## src/rtl/count_display_driver_pkg.sv

```systemverilog
// Shared types for the count display driver: segment
// patterns, scan-state encoding and anode patterns.
package count_display_driver_pkg;

  typedef enum logic [1:0] {
    DIG0 = 2'd0,
    DIG1 = 2'd1,
    DIG2 = 2'd2,
    DIG3 = 2'd3
  } scan_t;

  localparam logic [6:0] SEG_BLANK = 7'h7F;
  localparam logic [6:0] SEG_ZERO  = 7'b1000000;
  localparam logic [3:0] AN_RESET  = 4'b1110;

  // {g,f,e,d,c,b,a}, active-low
  function automatic logic [6:0] seg_pattern(
    input logic [3:0] v
  );
    logic [6:0] p;
    p = SEG_BLANK;
    unique case (v)
      4'd0:    p = 7'b1000000;
      4'd1:    p = 7'b1111001;
      4'd2:    p = 7'b0100100;
      4'd3:    p = 7'b0110000;
      4'd4:    p = 7'b0011001;
      4'd5:    p = 7'b0010010;
      4'd6:    p = 7'b0000010;
      4'd7:    p = 7'b1111000;
      4'd8:    p = 7'b0000000;
      4'd9:    p = 7'b0010000;
      default: p = SEG_BLANK;
    endcase
    return p;
  endfunction

  function automatic logic [3:0] anode_of(
    input scan_t s
  );
    logic [3:0] a;
    a = 4'b1110;
    unique case (s)
      DIG0: a = 4'b1110;
      DIG1: a = 4'b1101;
      DIG2: a = 4'b1011;
      DIG3: a = 4'b0111;
    endcase
    return a;
  endfunction

endpackage

```

## src/rtl/count_display_driver_seg7_decode.sv

```systemverilog
// Combinational 4-bit value to active-low seven-segment
// pattern; blank flag or values above 9 give all-off.
module seg7_decode
  import count_display_driver_pkg::*;
(
  input  logic [3:0] val,
  input  logic       blank,
  output logic [6:0] seg
);

  always_comb begin
    seg = SEG_BLANK;
    if (!blank) seg = seg_pattern(val);
  end

endmodule

```

## src/rtl/count_display_driver.sv

```systemverilog
// Synchronises a 4-bit count, counts 15->0 wraps in BCD and
// scans both on a 4-digit display. Option: BLANK_LEADING_ZERO_EN.
module count_display_driver
  import count_display_driver_pkg::*;
#(
  parameter int REFRESH_DIV   = 100000,
  parameter int SAMPLE_STABLE = 2
) (
  input  logic       clk,
  input  logic       rst,
  input  logic [3:0] count_in,
  output logic [6:0] seg,
  output logic [3:0] an,
  output logic       dp,
  output logic       wrap_pulse,
  output logic [7:0] wrap_bcd
);

  localparam int PW = $clog2(REFRESH_DIV);
  localparam int SW = $clog2(SAMPLE_STABLE + 1);
  localparam logic [PW-1:0] PRE_LAST = PW'(REFRESH_DIV - 1);
  localparam logic [SW-1:0] RUN_MAX  = SW'(SAMPLE_STABLE);

  logic [3:0]    s1, s2, last, stable;
  logic [SW-1:0] run, run_next;
  logic          accept, is_wrap;
  logic [PW-1:0] pre;
  logic          tick;
  scan_t         state_q, state_d;
  logic [3:0]    dig_val;
  logic          dig_blank;
  logic [6:0]    seg_d;
  logic [3:0]    bcd_ones, bcd_tens;

  // run_next counts how long s2 has held its current value
  always_comb begin
    run_next = SW'(1);
    if (s2 == last) begin
      run_next = (run < RUN_MAX) ? run + SW'(1) : run;
    end
  end

  assign accept  = (s2 != stable) && (run_next >= RUN_MAX);
  assign is_wrap = accept && (stable == 4'hF) && (s2 == 4'h0);

  always_ff @(posedge clk) begin
    if (rst) begin
      s1     <= 4'h0;
      s2     <= 4'h0;
      last   <= 4'h0;
      stable <= 4'h0;
      run    <= '0;
    end else begin
      s1   <= count_in;
      s2   <= s1;
      last <= s2;
      if (s2 == stable || accept) run <= '0;
      else                        run <= run_next;
      if (accept) stable <= s2;
    end
  end

  always_comb begin
    bcd_ones = wrap_bcd[3:0] + 4'd1;
    bcd_tens = wrap_bcd[7:4];
    if (wrap_bcd[3:0] == 4'd9) begin
      bcd_ones = 4'd0;
      bcd_tens = (wrap_bcd[7:4] == 4'd9) ? 4'd0
                                         : wrap_bcd[7:4] + 4'd1;
    end
  end

  always_ff @(posedge clk) begin
    if (rst) begin
      wrap_pulse <= 1'b0;
      wrap_bcd   <= 8'h00;
    end else begin
      wrap_pulse <= is_wrap;
      if (is_wrap) wrap_bcd <= {bcd_tens, bcd_ones};
    end
  end

  assign tick = (pre == PRE_LAST);

  always_ff @(posedge clk) begin
    if (rst)       pre <= '0;
    else if (tick) pre <= '0;
    else           pre <= pre + PW'(1);
  end

  always_ff @(posedge clk) begin
    if (rst) state_q <= DIG0;
    else     state_q <= state_d;
  end

  always_comb begin
    state_d = state_q;
    if (tick) begin
      unique case (state_q)
        DIG0: state_d = DIG1;
        DIG1: state_d = DIG2;
        DIG2: state_d = DIG3;
        DIG3: state_d = DIG0;
      endcase
    end
  end

  always_comb begin
    dig_val   = 4'h0;
    dig_blank = 1'b0;
    unique case (state_q)
      DIG0: dig_val = (stable >= 4'd10) ? stable - 4'd10 : stable;
      DIG1: begin
        dig_val = {3'b000, stable >= 4'd10};
`ifdef BLANK_LEADING_ZERO_EN
        dig_blank = (stable < 4'd10);
`endif
      end
      DIG2: dig_val = wrap_bcd[3:0];
      DIG3: begin
        dig_val = wrap_bcd[7:4];
`ifdef BLANK_LEADING_ZERO_EN
        dig_blank = (wrap_bcd[7:4] == 4'd0);
`endif
      end
    endcase
  end

  seg7_decode u_dec (
    .val   (dig_val),
    .blank (dig_blank),
    .seg   (seg_d)
  );

  // Outputs follow state_q one cycle later; seg refreshes every cycle
  always_ff @(posedge clk) begin
    if (rst) begin
      seg <= SEG_ZERO;
      an  <= AN_RESET;
      dp  <= 1'b1;
    end else begin
      seg <= seg_d;
      an  <= anode_of(state_q);
      dp  <= (state_q != DIG2);
    end
  end

endmodule

```

## config.mk

```make
export PLATFORM = ihp-sg13g2
export DESIGN_NAME = count_display_driver
export DESIGN_NICKNAME = d
export VERILOG_FILES = /design/src/rtl/count_display_driver_pkg.sv /design/src/rtl/count_display_driver_seg7_decode.sv /design/src/rtl/count_display_driver.sv
export SDC_FILE = /design/constraint.sdc
export NUM_CORES = 1
export LEC_CHECK = 0
export BUFFER_PORTS_ARGS = -buffer_cell sg13g2_buf_2
export CORE_UTILIZATION = 52
export CTS_CLUSTER_SIZE = 4
export DETAILED_ROUTE_END_ITERATION = 6
export HOLD_SLACK_MARGIN = 0.06
export PLACE_DENSITY = 0.8
export SYNTH_ARGS = -nofsm -noshare
export SYNTH_HDL_FRONTEND = slang
export SYNTH_SLANG_ARGS = --single-unit
```

## constraint.sdc

```tcl
create_clock -name clk -period 1.2 [get_ports clk]
set_input_delay 0.24 -clock clk [delete_from_list [all_inputs] [get_ports clk]]
set_output_delay 0.24 -clock clk [all_outputs]
set_load 0.05 [all_outputs]
```

## ihp-sg13g2_excerpts/config.mk

```make
# Some lines of ihp-sg13g2/config.mk
# The design's config.mk overrides what is set with ?=.
export DONT_USE_CELLS += \
sg13g2_lgcp_1 \
sg13g2_sighold \
sg13g2_slgcp_1 \
sg13g2_dfrbp_2
export IO_PLACER_V ?= Metal2
export IO_PLACER_H ?= Metal3
export MIN_ROUTING_LAYER    ?= Metal2
export MAX_ROUTING_LAYER    ?= Metal5
```

## ihp-sg13g2_excerpts/tech.lef

```lef
# Some lines of ihp-sg13g2/lef/sg13g2_tech.lef
LAYER Metal2
  TYPE ROUTING ;
  DIRECTION VERTICAL ;
  PITCH 0.48 ;
  WIDTH 0.20 ;
END Metal2
LAYER Metal3
  TYPE ROUTING ;
  DIRECTION HORIZONTAL ;
  PITCH 0.42 ;
  WIDTH 0.20 ;
END Metal3
LAYER Metal4
  TYPE ROUTING ;
  DIRECTION VERTICAL ;
  PITCH 0.48 ;
  WIDTH 0.20 ;
END Metal4
LAYER Metal5
  TYPE ROUTING ;
  DIRECTION HORIZONTAL ;
  PITCH 0.42 ;
  WIDTH 0.20 ;
END Metal5
# Some lines of ihp-sg13g2/lef/sg13g2_stdcell.lef
SITE CoreSite
  CLASS CORE ;
  SIZE 0.48 BY 3.78 ;
END CoreSite
```

## ihp-sg13g2_excerpts/setRC.tcl

```tcl
# Some lines of ihp-sg13g2/setRC.tcl
# Resistance in kohm and capacitance in pF, per um of wire. Final timing uses extracted values instead.
set_layer_rc -layer Metal2 -resistance 2.53519E-03 -capacitance 1.69121E-04
set_layer_rc -layer Metal3 -resistance 1.54329E-03 -capacitance 1.82832E-04
set_layer_rc -layer Metal4 -resistance 6.31424E-04 -capacitance 1.66454E-04
set_layer_rc -layer Metal5 -resistance 6.84051E-04 -capacitance 8.57431E-05
set_wire_rc -signal -resistance 2.07259E-03 -capacitance 1.73072E-04
set_wire_rc -clock -resistance 2.48603E-03 -capacitance 1.44812E-04
```

## ihp-sg13g2_excerpts/cells.lib

```liberty
/* Excerpt of the cell library that the flow read, with its values unchanged. Cells: for some kinds
   of gate, the type with the most total area after synthesis of run 1. It also covers part of the
   worst setup path after layout of run 1. Some of that path's arcs have their delay table, with
   only the index points near the path's slews and loads. Where several tables fit an arc's edges,
   the slowest sets its delay; tables that set no delay on this path are left out. The other tables
   are samples, cut to their first index points. Everything else is left out. */
/* ihp-sg13g2/lib/sg13g2_stdcell_typ_1p20V_25C.lib */
library (sg13g2_stdcell_typ_1p20V_25C) {
  delay_model : table_lookup;
  capacitive_load_unit (1,pf);
  leakage_power_unit : "1pW";
  time_unit : "1ns";
  voltage_unit : "1V";
  nom_temperature : 25;
  nom_voltage : 1.2;
  operating_conditions (sg13g2_stdcell_typ_1p20V_25C) {
    process : 1;
    temperature : 25;
    voltage : 1.2;
  }
  power_lut_template (POWER_7x7ds1) {
    variable_1 : input_transition_time;
    variable_2 : total_output_net_capacitance;
  }
  lu_table_template (TIMING_DELAY_7x7ds1) {
    variable_1 : input_net_transition;
    variable_2 : total_output_net_capacitance;
  }
  power_lut_template (passive_POWER_7x1ds1) {
    variable_1 : input_transition_time;
  }
  cell (sg13g2_a22oi_1) {
    area : 10.8486;
    pin (Y) {
      direction : "output";
      function : "!((A1*A2)+(B1*B2))";
      timing () {
        related_pin : "B1";
        timing_sense : negative_unate;
        timing_type : combinational;
        when : "(A1 * !A2)";
        cell_rise (TIMING_DELAY_7x7ds1) {
          index_1 ("0.0186, 0.0966");
          index_2 ("0.001, 0.0234");
          values ( \
            "0.0570122, 0.189285", \
            "0.0875936, 0.225227" \
          );
        }
      }
    }
    pin (A1) {
      direction : "input";
      capacitance : 0.00310361;
    }
    pin (A2) {
      direction : "input";
      capacitance : 0.00309569;
    }
    pin (B1) {
      direction : "input";
      capacitance : 0.00303787;
    }
    pin (B2) {
      direction : "input";
      capacitance : 0.00301539;
    }
  }
  cell (sg13g2_buf_2) {
    area : 9.072;
    pin (X) {
      direction : "output";
      function : "A";
      timing () {
        related_pin : "A";
        timing_sense : positive_unate;
        timing_type : combinational;
        cell_rise (TIMING_DELAY_7x7ds1) {
          index_1 ("0.0966, 0.174");
          index_2 ("0.001, 0.0468");
          values ( \
            "0.0935084, 0.164723", \
            "0.117733, 0.190429" \
          );
        }
      }
    }
    pin (A) {
      direction : "input";
      capacitance : 0.00261926;
    }
  }
  cell (sg13g2_dfrbpq_1) {
    area : 48.9888;
    cell_leakage_power : 510.516;
    pin (Q) {
      direction : "output";
      function : "IQ";
    }
    pin (CLK) {
      direction : "input";
      capacitance : 0.00276968;
      internal_power () {
        rise_power (passive_POWER_7x1ds1) {
          index_1 ("0.0186, 0.0966, 0.174");
          values ( \
            "0.0110468, 0.0106605, 0.0106869" \
          );
        }
      }
    }
    pin (D) {
      direction : "input";
      capacitance : 0.00141962;
    }
    pin (RESET_B) {
      direction : "input";
      capacitance : 0.00508666;
    }
    ff (IQ,IQN) {
      clear : "RESET_B'";
      clocked_on : "CLK";
      next_state : "D";
    }
  }
  cell (sg13g2_nand3b_1) {
    area : 12.7008;
    pin (Y) {
      direction : "output";
      function : "!(!A_N*B*C)";
      timing () {
        related_pin : "A_N";
        timing_sense : positive_unate;
        timing_type : combinational;
        cell_fall (TIMING_DELAY_7x7ds1) {
          index_1 ("0.0186, 0.0966");
          index_2 ("0.001, 0.0234");
          values ( \
            "0.0761481, 0.214057", \
            "0.107709, 0.245637" \
          );
        }
      }
    }
    pin (A_N) {
      direction : "input";
      capacitance : 0.00222256;
    }
    pin (B) {
      direction : "input";
      capacitance : 0.00297309;
    }
    pin (C) {
      direction : "input";
      capacitance : 0.00298984;
    }
  }
  cell (sg13g2_nor2_1) {
    area : 7.2576;
    cell_leakage_power : 82.9235;
    pin (Y) {
      direction : "output";
      function : "!(A+B)";
      internal_power () {
        related_pin : "B";
        rise_power (POWER_7x7ds1) {
          index_1 ("0.0186, 0.0966, 0.174");
          index_2 ("0.001, 0.0234, 0.039");
          values ( \
            "0.00214703, 0.00254861, 0.00255102", \
            "0.00206685, 0.00230515, 0.00233929", \
            "0.00221496, 0.00228389, 0.00230219" \
          );
        }
      }
    }
    pin (A) {
      direction : "input";
      capacitance : 0.00304068;
    }
    pin (B) {
      direction : "input";
      capacitance : 0.00291906;
    }
  }
  cell (sg13g2_xnor2_1) {
    area : 14.5152;
    cell_leakage_power : 194.767;
    pin (Y) {
      direction : "output";
      function : "!(A^B)";
      timing () {
        related_pin : "A";
        timing_sense : non_unate;
        timing_type : combinational;
        cell_fall (TIMING_DELAY_7x7ds1) {
          index_1 ("0.0186, 0.0966, 0.174");
          index_2 ("0.001, 0.0234");
          values ( \
            "0.0484446, 0.143705", \
            "0.0771565, 0.180533", \
            "0.0959418, 0.212407" \
          );
        }
      }
    }
    pin (A) {
      direction : "input";
      capacitance : 0.00562179;
    }
    pin (B) {
      direction : "input";
      capacitance : 0.00508831;
    }
  }
}
```

# [The excerpt's cells in the synthesized netlist of run 1]
[synth_cells_by_type] cell="dfrbpq_1" count=58 total_area_um2=2841.4
[synth_cells_by_type] cell="nor2_1" count=36 total_area_um2=261.3
[synth_cells_by_type] cell="xnor2_1" count=17 total_area_um2=246.8
[synth_cells_by_type] cell="a22oi_1" count=4 total_area_um2=43.4
[synth_cells_by_type] cell="buf_2" count=4 total_area_um2=36.3
[synth_cells_by_type] cell="nand3b_1" count=2 total_area_um2=25.4
[synth_cells_by_type] cell="other types (23)" count=157 total_area_um2=1475.1
[synth_cells_by_type] cell="all cells" count=278 total_area_um2=4929.6

# [Worst setup path after layout of run 1, arc by arc]
# Loads are pin plus wire capacitance. Wire resistance can move a delay away from a plain table lookup.
[layout_launch] kind="register to register" launch_clk_at_ns=0.3252
[layout_path_arcs] cell="dfrbpq_1" pins="CLK -> Q" edge_in_out="rise -> rise" input_wire_delay_ns=0.0000 input_transition_ns=0.0300 load_pF=0.0082 cell_delay_ns=0.1827 out_arrival_ns=0.5079
[layout_path_arcs] cell="buf_1" pins="A -> X" edge_in_out="rise -> rise" input_wire_delay_ns=0.0000 input_transition_ns=0.0432 load_pF=0.0258 cell_delay_ns=0.1327 out_arrival_ns=0.6406
[layout_path_arcs] cell="nand2b_1" pins="B -> Y" edge_in_out="rise -> fall" input_wire_delay_ns=0.0002 input_transition_ns=0.1113 load_pF=0.0097 cell_delay_ns=0.1066 out_arrival_ns=0.7474
[layout_path_arcs] cell="nand3b_1" pins="A_N -> Y" edge_in_out="fall -> fall" input_wire_delay_ns=0.0001 input_transition_ns=0.0755 load_pF=0.0038 cell_delay_ns=0.1161 out_arrival_ns=0.8636
[layout_path_arcs] cell="a22oi_1" pins="B1 -> Y" edge_in_out="fall -> rise" input_wire_delay_ns=0.0000 input_transition_ns=0.0623 load_pF=0.0121 cell_delay_ns=0.1410 out_arrival_ns=1.0047
[layout_path_arcs] cell="buf_2" pins="A -> X" edge_in_out="rise -> rise" input_wire_delay_ns=0.0002 input_transition_ns=0.1380 load_pF=0.0153 cell_delay_ns=0.1289 out_arrival_ns=1.1337
[layout_path_arcs] cell="xnor2_1" pins="A -> Y" edge_in_out="rise -> fall" input_wire_delay_ns=0.0002 input_transition_ns=0.0455 load_pF=0.0052 cell_delay_ns=0.0769 out_arrival_ns=1.2108
[layout_path_arcs] cell="or3_1" pins="C -> X" edge_in_out="fall -> fall" input_wire_delay_ns=0.0001 input_transition_ns=0.0517 load_pF=0.0021 cell_delay_ns=0.1286 out_arrival_ns=1.3394
[layout_path_end] arrival_ns=1.3395 required_ns=1.4142 path_slack_ns=0.0747

==> metrics, run 1 <==
Rows 25; first-pass GRT wire length 12,200 um; WL Metal2 4450 um; CTS H-tree depth 4; critical path class flop to flop; Tap Count 0; pwr/cell area 685 nW/um^2; Routed Wire Length 7440 um; WL Metal4 170 um; DR iter-0 viols 82; Max Fclk 889 MHz; Mapped Area 4930 sq um; max-cap violations 0; pin count of the biggest net entering global routing 17; most frequent cells in the layout tiehi, dfrbpq_1, buf_1, nor2_1, buf_2; residual DRC count 0; CTS tree done; Setup crit start kind flop; num ports 27; worst-margin pin slew 0.190 ns; vias 2,122; Final ANT Viol Nets 0; RSZ-0062 raised after global routing yes; Total GRT Usage 6.35%; post-DR wirelength/cell 17.6 um; fin nets 426; fin crit share 93.8%; TritonCTS Buffers 17; Die ar. 17,500 sq um; commonest non-fill, non-tap cell in the layout tiehi; Max Transition Viols Final 0; max-fanout violation count 1; status finished, violations left; Worst EP required 1.41 ns; worst skew pair latency 0.33 ns; biggest cell delay along the critical path 0.18 ns; DP HPWL 5640 um; Via density 5.00; crit path cell chain buf_1, nand2b_1, nand3b_1, a22oi_1, buf_2, xnor2_1, or3_1; share of cells above drive strength 1 17.2%; GR Overflow Total 0; Peak VDD IR 0.00716 V; Initial Utilization 53.8%; Fin. Hold Viols 0; synthesized instance count 278; vias in the first global route 2,081; Final Util 70.0%; sequential fraction of the synthesis area 57.6%; leak pwr 207 nW; Post-Place Setup Slack -0.00102 ns; area post-placement 5780 sq um; Sink Count 58; Root Buffer buf_4; Bufs and invs on worst path 2; Final setup viols 0; drt pass-1 iters 4; worst setup margin 0.0747 ns; Slew headroom 92.4%; global placement routability congestion 0.465; Die Ht 132 um; Clock transition at path regs 0.03 ns; Clock Tree Buf Depth 2; crit end category flop; CP max stage cell dfrbpq_1; worst hold path class input port to flop; Final Skew 0.00429 ns; synthesis-stage register bit count 58; fin crit period 1.13 ns; routed wl Metal3 2820 um; final instance area 6410 sq um; Die Width 132 um; failing checks fanout limit; Syn-to-layout area delta 30.1%; Worst EP arrival 1.34 ns; warnings from Yosys 1; Synth cell types 29; worst-path fanout max 5; synthesized area per cell 17.7 sq um; initial antenna violation count 0; CP delay by family, top simple AND/OR/NAND/NOR gates; Port Buffer Count 26; core outline area 9160 sq um; Antenna Cells 0
==> Yosys cell counts <==
| cell type | instances | area share (%) |
|---|---|---|
| nor2_2 | 1 | 0.22 |
| or2_2 | 1 | 0.22 |
| a21o_1 | 2 | 0.52 |
| nand4_1 | 6 | 1.3 |
| inv_1 | 13 | 1.4 |
| nand2b_1 | 6 | 1.1 |
| dfrbpq_1 | 58 | 58 |
| nand3_1 | 6 | 1.1 |
| or3_1 | 2 | 0.52 |
| a21oi_1 | 19 | 3.5 |
| buf_1 | 7 | 1.0 |
| a221oi_1 | 1 | 0.29 |
| nor3_1 | 8 | 1.5 |
| and4_1 | 2 | 0.59 |
| a22oi_1 | 4 | 0.88 |
| buf_2 | 4 | 0.74 |
| nand3b_1 | 2 | 0.52 |
| nor2b_1 | 23 | 4.2 |
| xor2_1 | 15 | 4.4 |
| nor2_1 | 36 | 5.3 |
| nor4_2 | 1 | 0.44 |
| buf_8 | 1 | 0.48 |
| xnor2_1 | 17 | 5.0 |
| o21ai_1 | 10 | 1.8 |
| tiehi | 1 | 0.15 |
| nor4_1 | 3 | 0.66 |
| or2_1 | 3 | 0.55 |
| tielo | 1 | 0.15 |
| nand2_1 | 25 | 3.7 |
==> area by class of cell <==
class	count	area, sq um
clock buffers	17	392
tie cells	59	428
fillers	437	2750
repair buffers	78	697
inverters	13	70.8
multi-input cells	193	1940
clock inverters	6	32.7
flip-flops and latches	58	2850
==> tightest hold or removal path, cell delays in order <==
cell and delay, ns:
buf_2 0.06, or2_2 0.11, nor2_1 0.04
==> state kept, by name, summed over array words and instances, names as in the netlist <==
signal and flops:
state_q 2, run 2, pre 17, s1 4, stable 4, wrap_bcd 8, seg 7, last 4
s2 4, an 4, dp 1, wrap_pulse 1
==> what timing repair did <==
item,4_1_cts,5_1_grt
setup buffers,1,7
gates resized for setup,1,25
setup endpoints to repair,2,26
pin swaps,0,7
hold buffers,4,0
endpoints found under the hold margin,4,0
==> worst paths after layout <==
path / start / end / slack [ns] / cells after the start
max: stable[3]$_SDFFE_PP0P_ / seg[6]$_SDFF_PP1_ / 0.07 / 7
min: rst / pre[5]$_SDFF_PP0_ / 0.16 / 3
max reg2reg: stable[3]$_SDFFE_PP0P_ / seg[6]$_SDFF_PP1_ / 0.07 / 7
min reg2reg: s1[3]$_SDFF_PP0_ / s2[3]$_SDFF_PP0_ / 0.26 / 1
==> cell families after synthesis <==
family                    count (synthesis)  synth area share (%)
AOI/OAI and AO/OA                        36                  7.03
xor gates and xnor gates                 32                  9.42
DFF                                      58                  57.6
buffers and inverters                    25                  3.68
and+or+nand+nor                         125                  21.9
other                                     2                 0.294
==> power by group <==
| part | switching, mW | total (mW) | internal (mW) |
|---|---|---|---|
| clock | 0.549 | 1.57 | 1.02 |
| sequential | 0.0110 | 2.65 | 2.64 |
| combinational | 0.104 | 0.178 | 0.0737 |
==> layer usage <==
metal / GRT usage, % / part of all wire [%] / vias to the layer above
Metal1: - / - / 1194
Metal2: 18.0 / 60 / 889
Metal3: 8.59 / 38 / 39
Metal4: 0 / 2.3 / 0
Metal5: 0 / 0 / -
==> per-stage QoR <==
step | setup TNS [ns] | power (mW) | hold slack, ns | std cells
after floorplan | 0 | 2.78 | 0.246 | 335
after global placement | 0 | 2.82 | 0.247 | 389
after detailed placement | -0.00102 | 2.83 | 0.249 | 389
after CTS | 0 | 4.42 | 0.159 | 417
after global routing | -0.0248 | 4.54 | 0.144 | 424
final | 0 | 4.39 | 0.155 | 424
No activity file was read; power rests on OpenSTA's default activity.
==> run 2, diff against run 1 <==
Settings changed: ABC_CLOCK_PERIOD_IN_PS from default to 1200, GPL_TIMING_DRIVEN from default to 0, SLEW_MARGIN from default to 20.
==> metrics, run 2 (synthesis gave the netlist of run 1 again) <==
commonest non-fill, non-tap cell in the layout tiehi; drt pass-1 iters 4; Slew headroom 92.4%; critical path class flop to flop; Syn-to-layout area delta 32.7%; core outline area 9160 sq um; vias 2,222; Via density 5.19; initial antenna violation count 0; Fin. Hold Viols 0; sequential share of power 60.4%; CTS tree done; top flop regs pre x17, wrap_bcd x8, seg x7; status finished, violations left; CP max stage cell dfrbpq_2; first-pass GRT wire length 12,400 um; worst hold path class input port to flop; Final Util 71.4%; Antenna Cells 0; Max Fclk 819 MHz; NetSw 0.667 mW; Rows 25; Final ANT Viol Nets 0; worst skew pair latency 0.33 ns; fin crit share 102%; Die Width 132 um; crit end category flop; vias in the first global route 2,052; Switching Share 15.2%; max-cap violations 0; Largest Register pre; Tap Count 0; Total Power 4.40 mW; Clock transition at path regs 0.03 ns; max-fanout violation count 1; GR Overflow Total 0; Final Skew 0.00235 ns; Die Ht 132 um; worst-path fanout max 3; worst setup margin -0.0217 ns; Bufs and invs on worst path 1; post-DR wirelength/cell 18.8 um; RSZ-0062 raised after global routing yes; Sink Count 58; max reg flops 17; failing checks fanout limit, setup timing; fin nets 430; Max Transition Viols Final 0; DP HPWL 5400 um; most frequent cells in the layout tiehi, dfrbpq_1, buf_1, nor2_1, buf_2; Internal 3.73 mW; Routed Wire Length 8050 um; area post-placement 5620 sq um; CTS H-tree depth 4; Clock Tree Buf Depth 2; Peak VDD IR 0.00676 V; TritonCTS Buffers 17; Die ar. 17,500 sq um; DR iter-0 viols 157; global placement routability congestion 0.463; Port Buffer Count 25; pwr/cell area 673 nW/um^2; pin count of the biggest net entering global routing 17; worst-margin pin slew 0.189 ns; residual DRC count 0; Clock power frac 35.5%; routed wl Metal3 2990 um; crit path cell chain nand4_1, buf_2, nor4_2, nand4_1, or2_1, xnor2_1, nor2_2; WL Metal2 4620 um; Initial Utilization 53.8%; Root Buffer buf_4; Worst EP arrival 1.43 ns; Setup crit start kind flop; combinational share of power 4.0%; Worst EP required 1.41 ns; fin crit period 1.22 ns; final instance area 6540 sq um; CP delay by family, top simple AND/OR/NAND/NOR gates; num ports 27; WL Metal4 439 um; post-route setup TNS -0.0217 ns; biggest cell delay along the critical path 0.19 ns; leak pwr 203 nW; cell repeated most along the worst path nand4_1; Total GRT Usage 6.40%; Final setup viols 1; share of cells above drive strength 1 21.7%; hold slack 0.193 ns
## run 2: layout make-up
cell class / count / area (sq um)
Buffer: 11 / 105
Clock buffer: 17 / 392
Clock inverter: 6 / 32.7
Fill cell: 423 / 2620
Inverter: 13 / 85.3
Multi-Input combinational cell: 193 / 1980
Sequential cell: 58 / 2860
Tie cell: 59 / 428
Timing Repair Buffer: 71 / 653
## run 2: final timing paths
| kind | from | end | slack (ns) | depth (start not counted) |
|---|---|---|---|---|
| setup / recovery | pre[3]$_SDFF_PP0_ | pre[16]$_SDFF_PP0_ | -0.02 | 7 |
| hold / removal | rst | seg[2]$_SDFF_PP0_ | 0.19 | 3 |
| setup reg to reg | pre[3]$_SDFF_PP0_ | pre[16]$_SDFF_PP0_ | -0.02 | 7 |
| hold reg to reg | s1[2]$_SDFF_PP0_ | s2[2]$_SDFF_PP0_ | 0.26 | 1 |
## run 2: power groups by stage
stage / sequential [mW] / combinational [mW] / clock (mW)
after floorplan: 2.69 / 0.0966 / 0
after global routing: 2.66 / 0.197 / 1.69
after detailed placement: 2.68 / 0.143 / 0
final: 2.66 / 0.178 / 1.56
after CTS: 2.66 / 0.155 / 1.61
after global placement: 2.68 / 0.134 / 0
## run 2: tightest hold or removal path, stage by stage
cell	delay, ns
buf_1	0.11
a21oi_1	0.05
nor2b_1	0.08
## run 2: stage by stage
stage / std cells / setup WS (ns)
after floorplan: 335 / 0.0000593
after global placement: 360 / -0.149
after detailed placement: 367 / -0.348
after CTS: 407 / -0.0292
after global routing: 428 / -0.139
final: 428 / -0.0217
## run 2: layer usage
metal / track usage, % / up-vias / share of wire, %
Metal5: 0 / - / 0.037
Metal4: 0.161 / 4 / 5.5
Metal3: 8.97 / 76 / 37
Metal2: 17.6 / 946 / 57
Metal1: - / 1196 / -
## run 2: what timing repair did
action                                 in CTS  in global routing
setup endpoints to repair                  33                 28
hold buffers                                4                  0
endpoints found under the hold margin       4                  0
pin swaps                                   6                 19
setup buffers                              14                 22
gates resized for setup                    12                 33
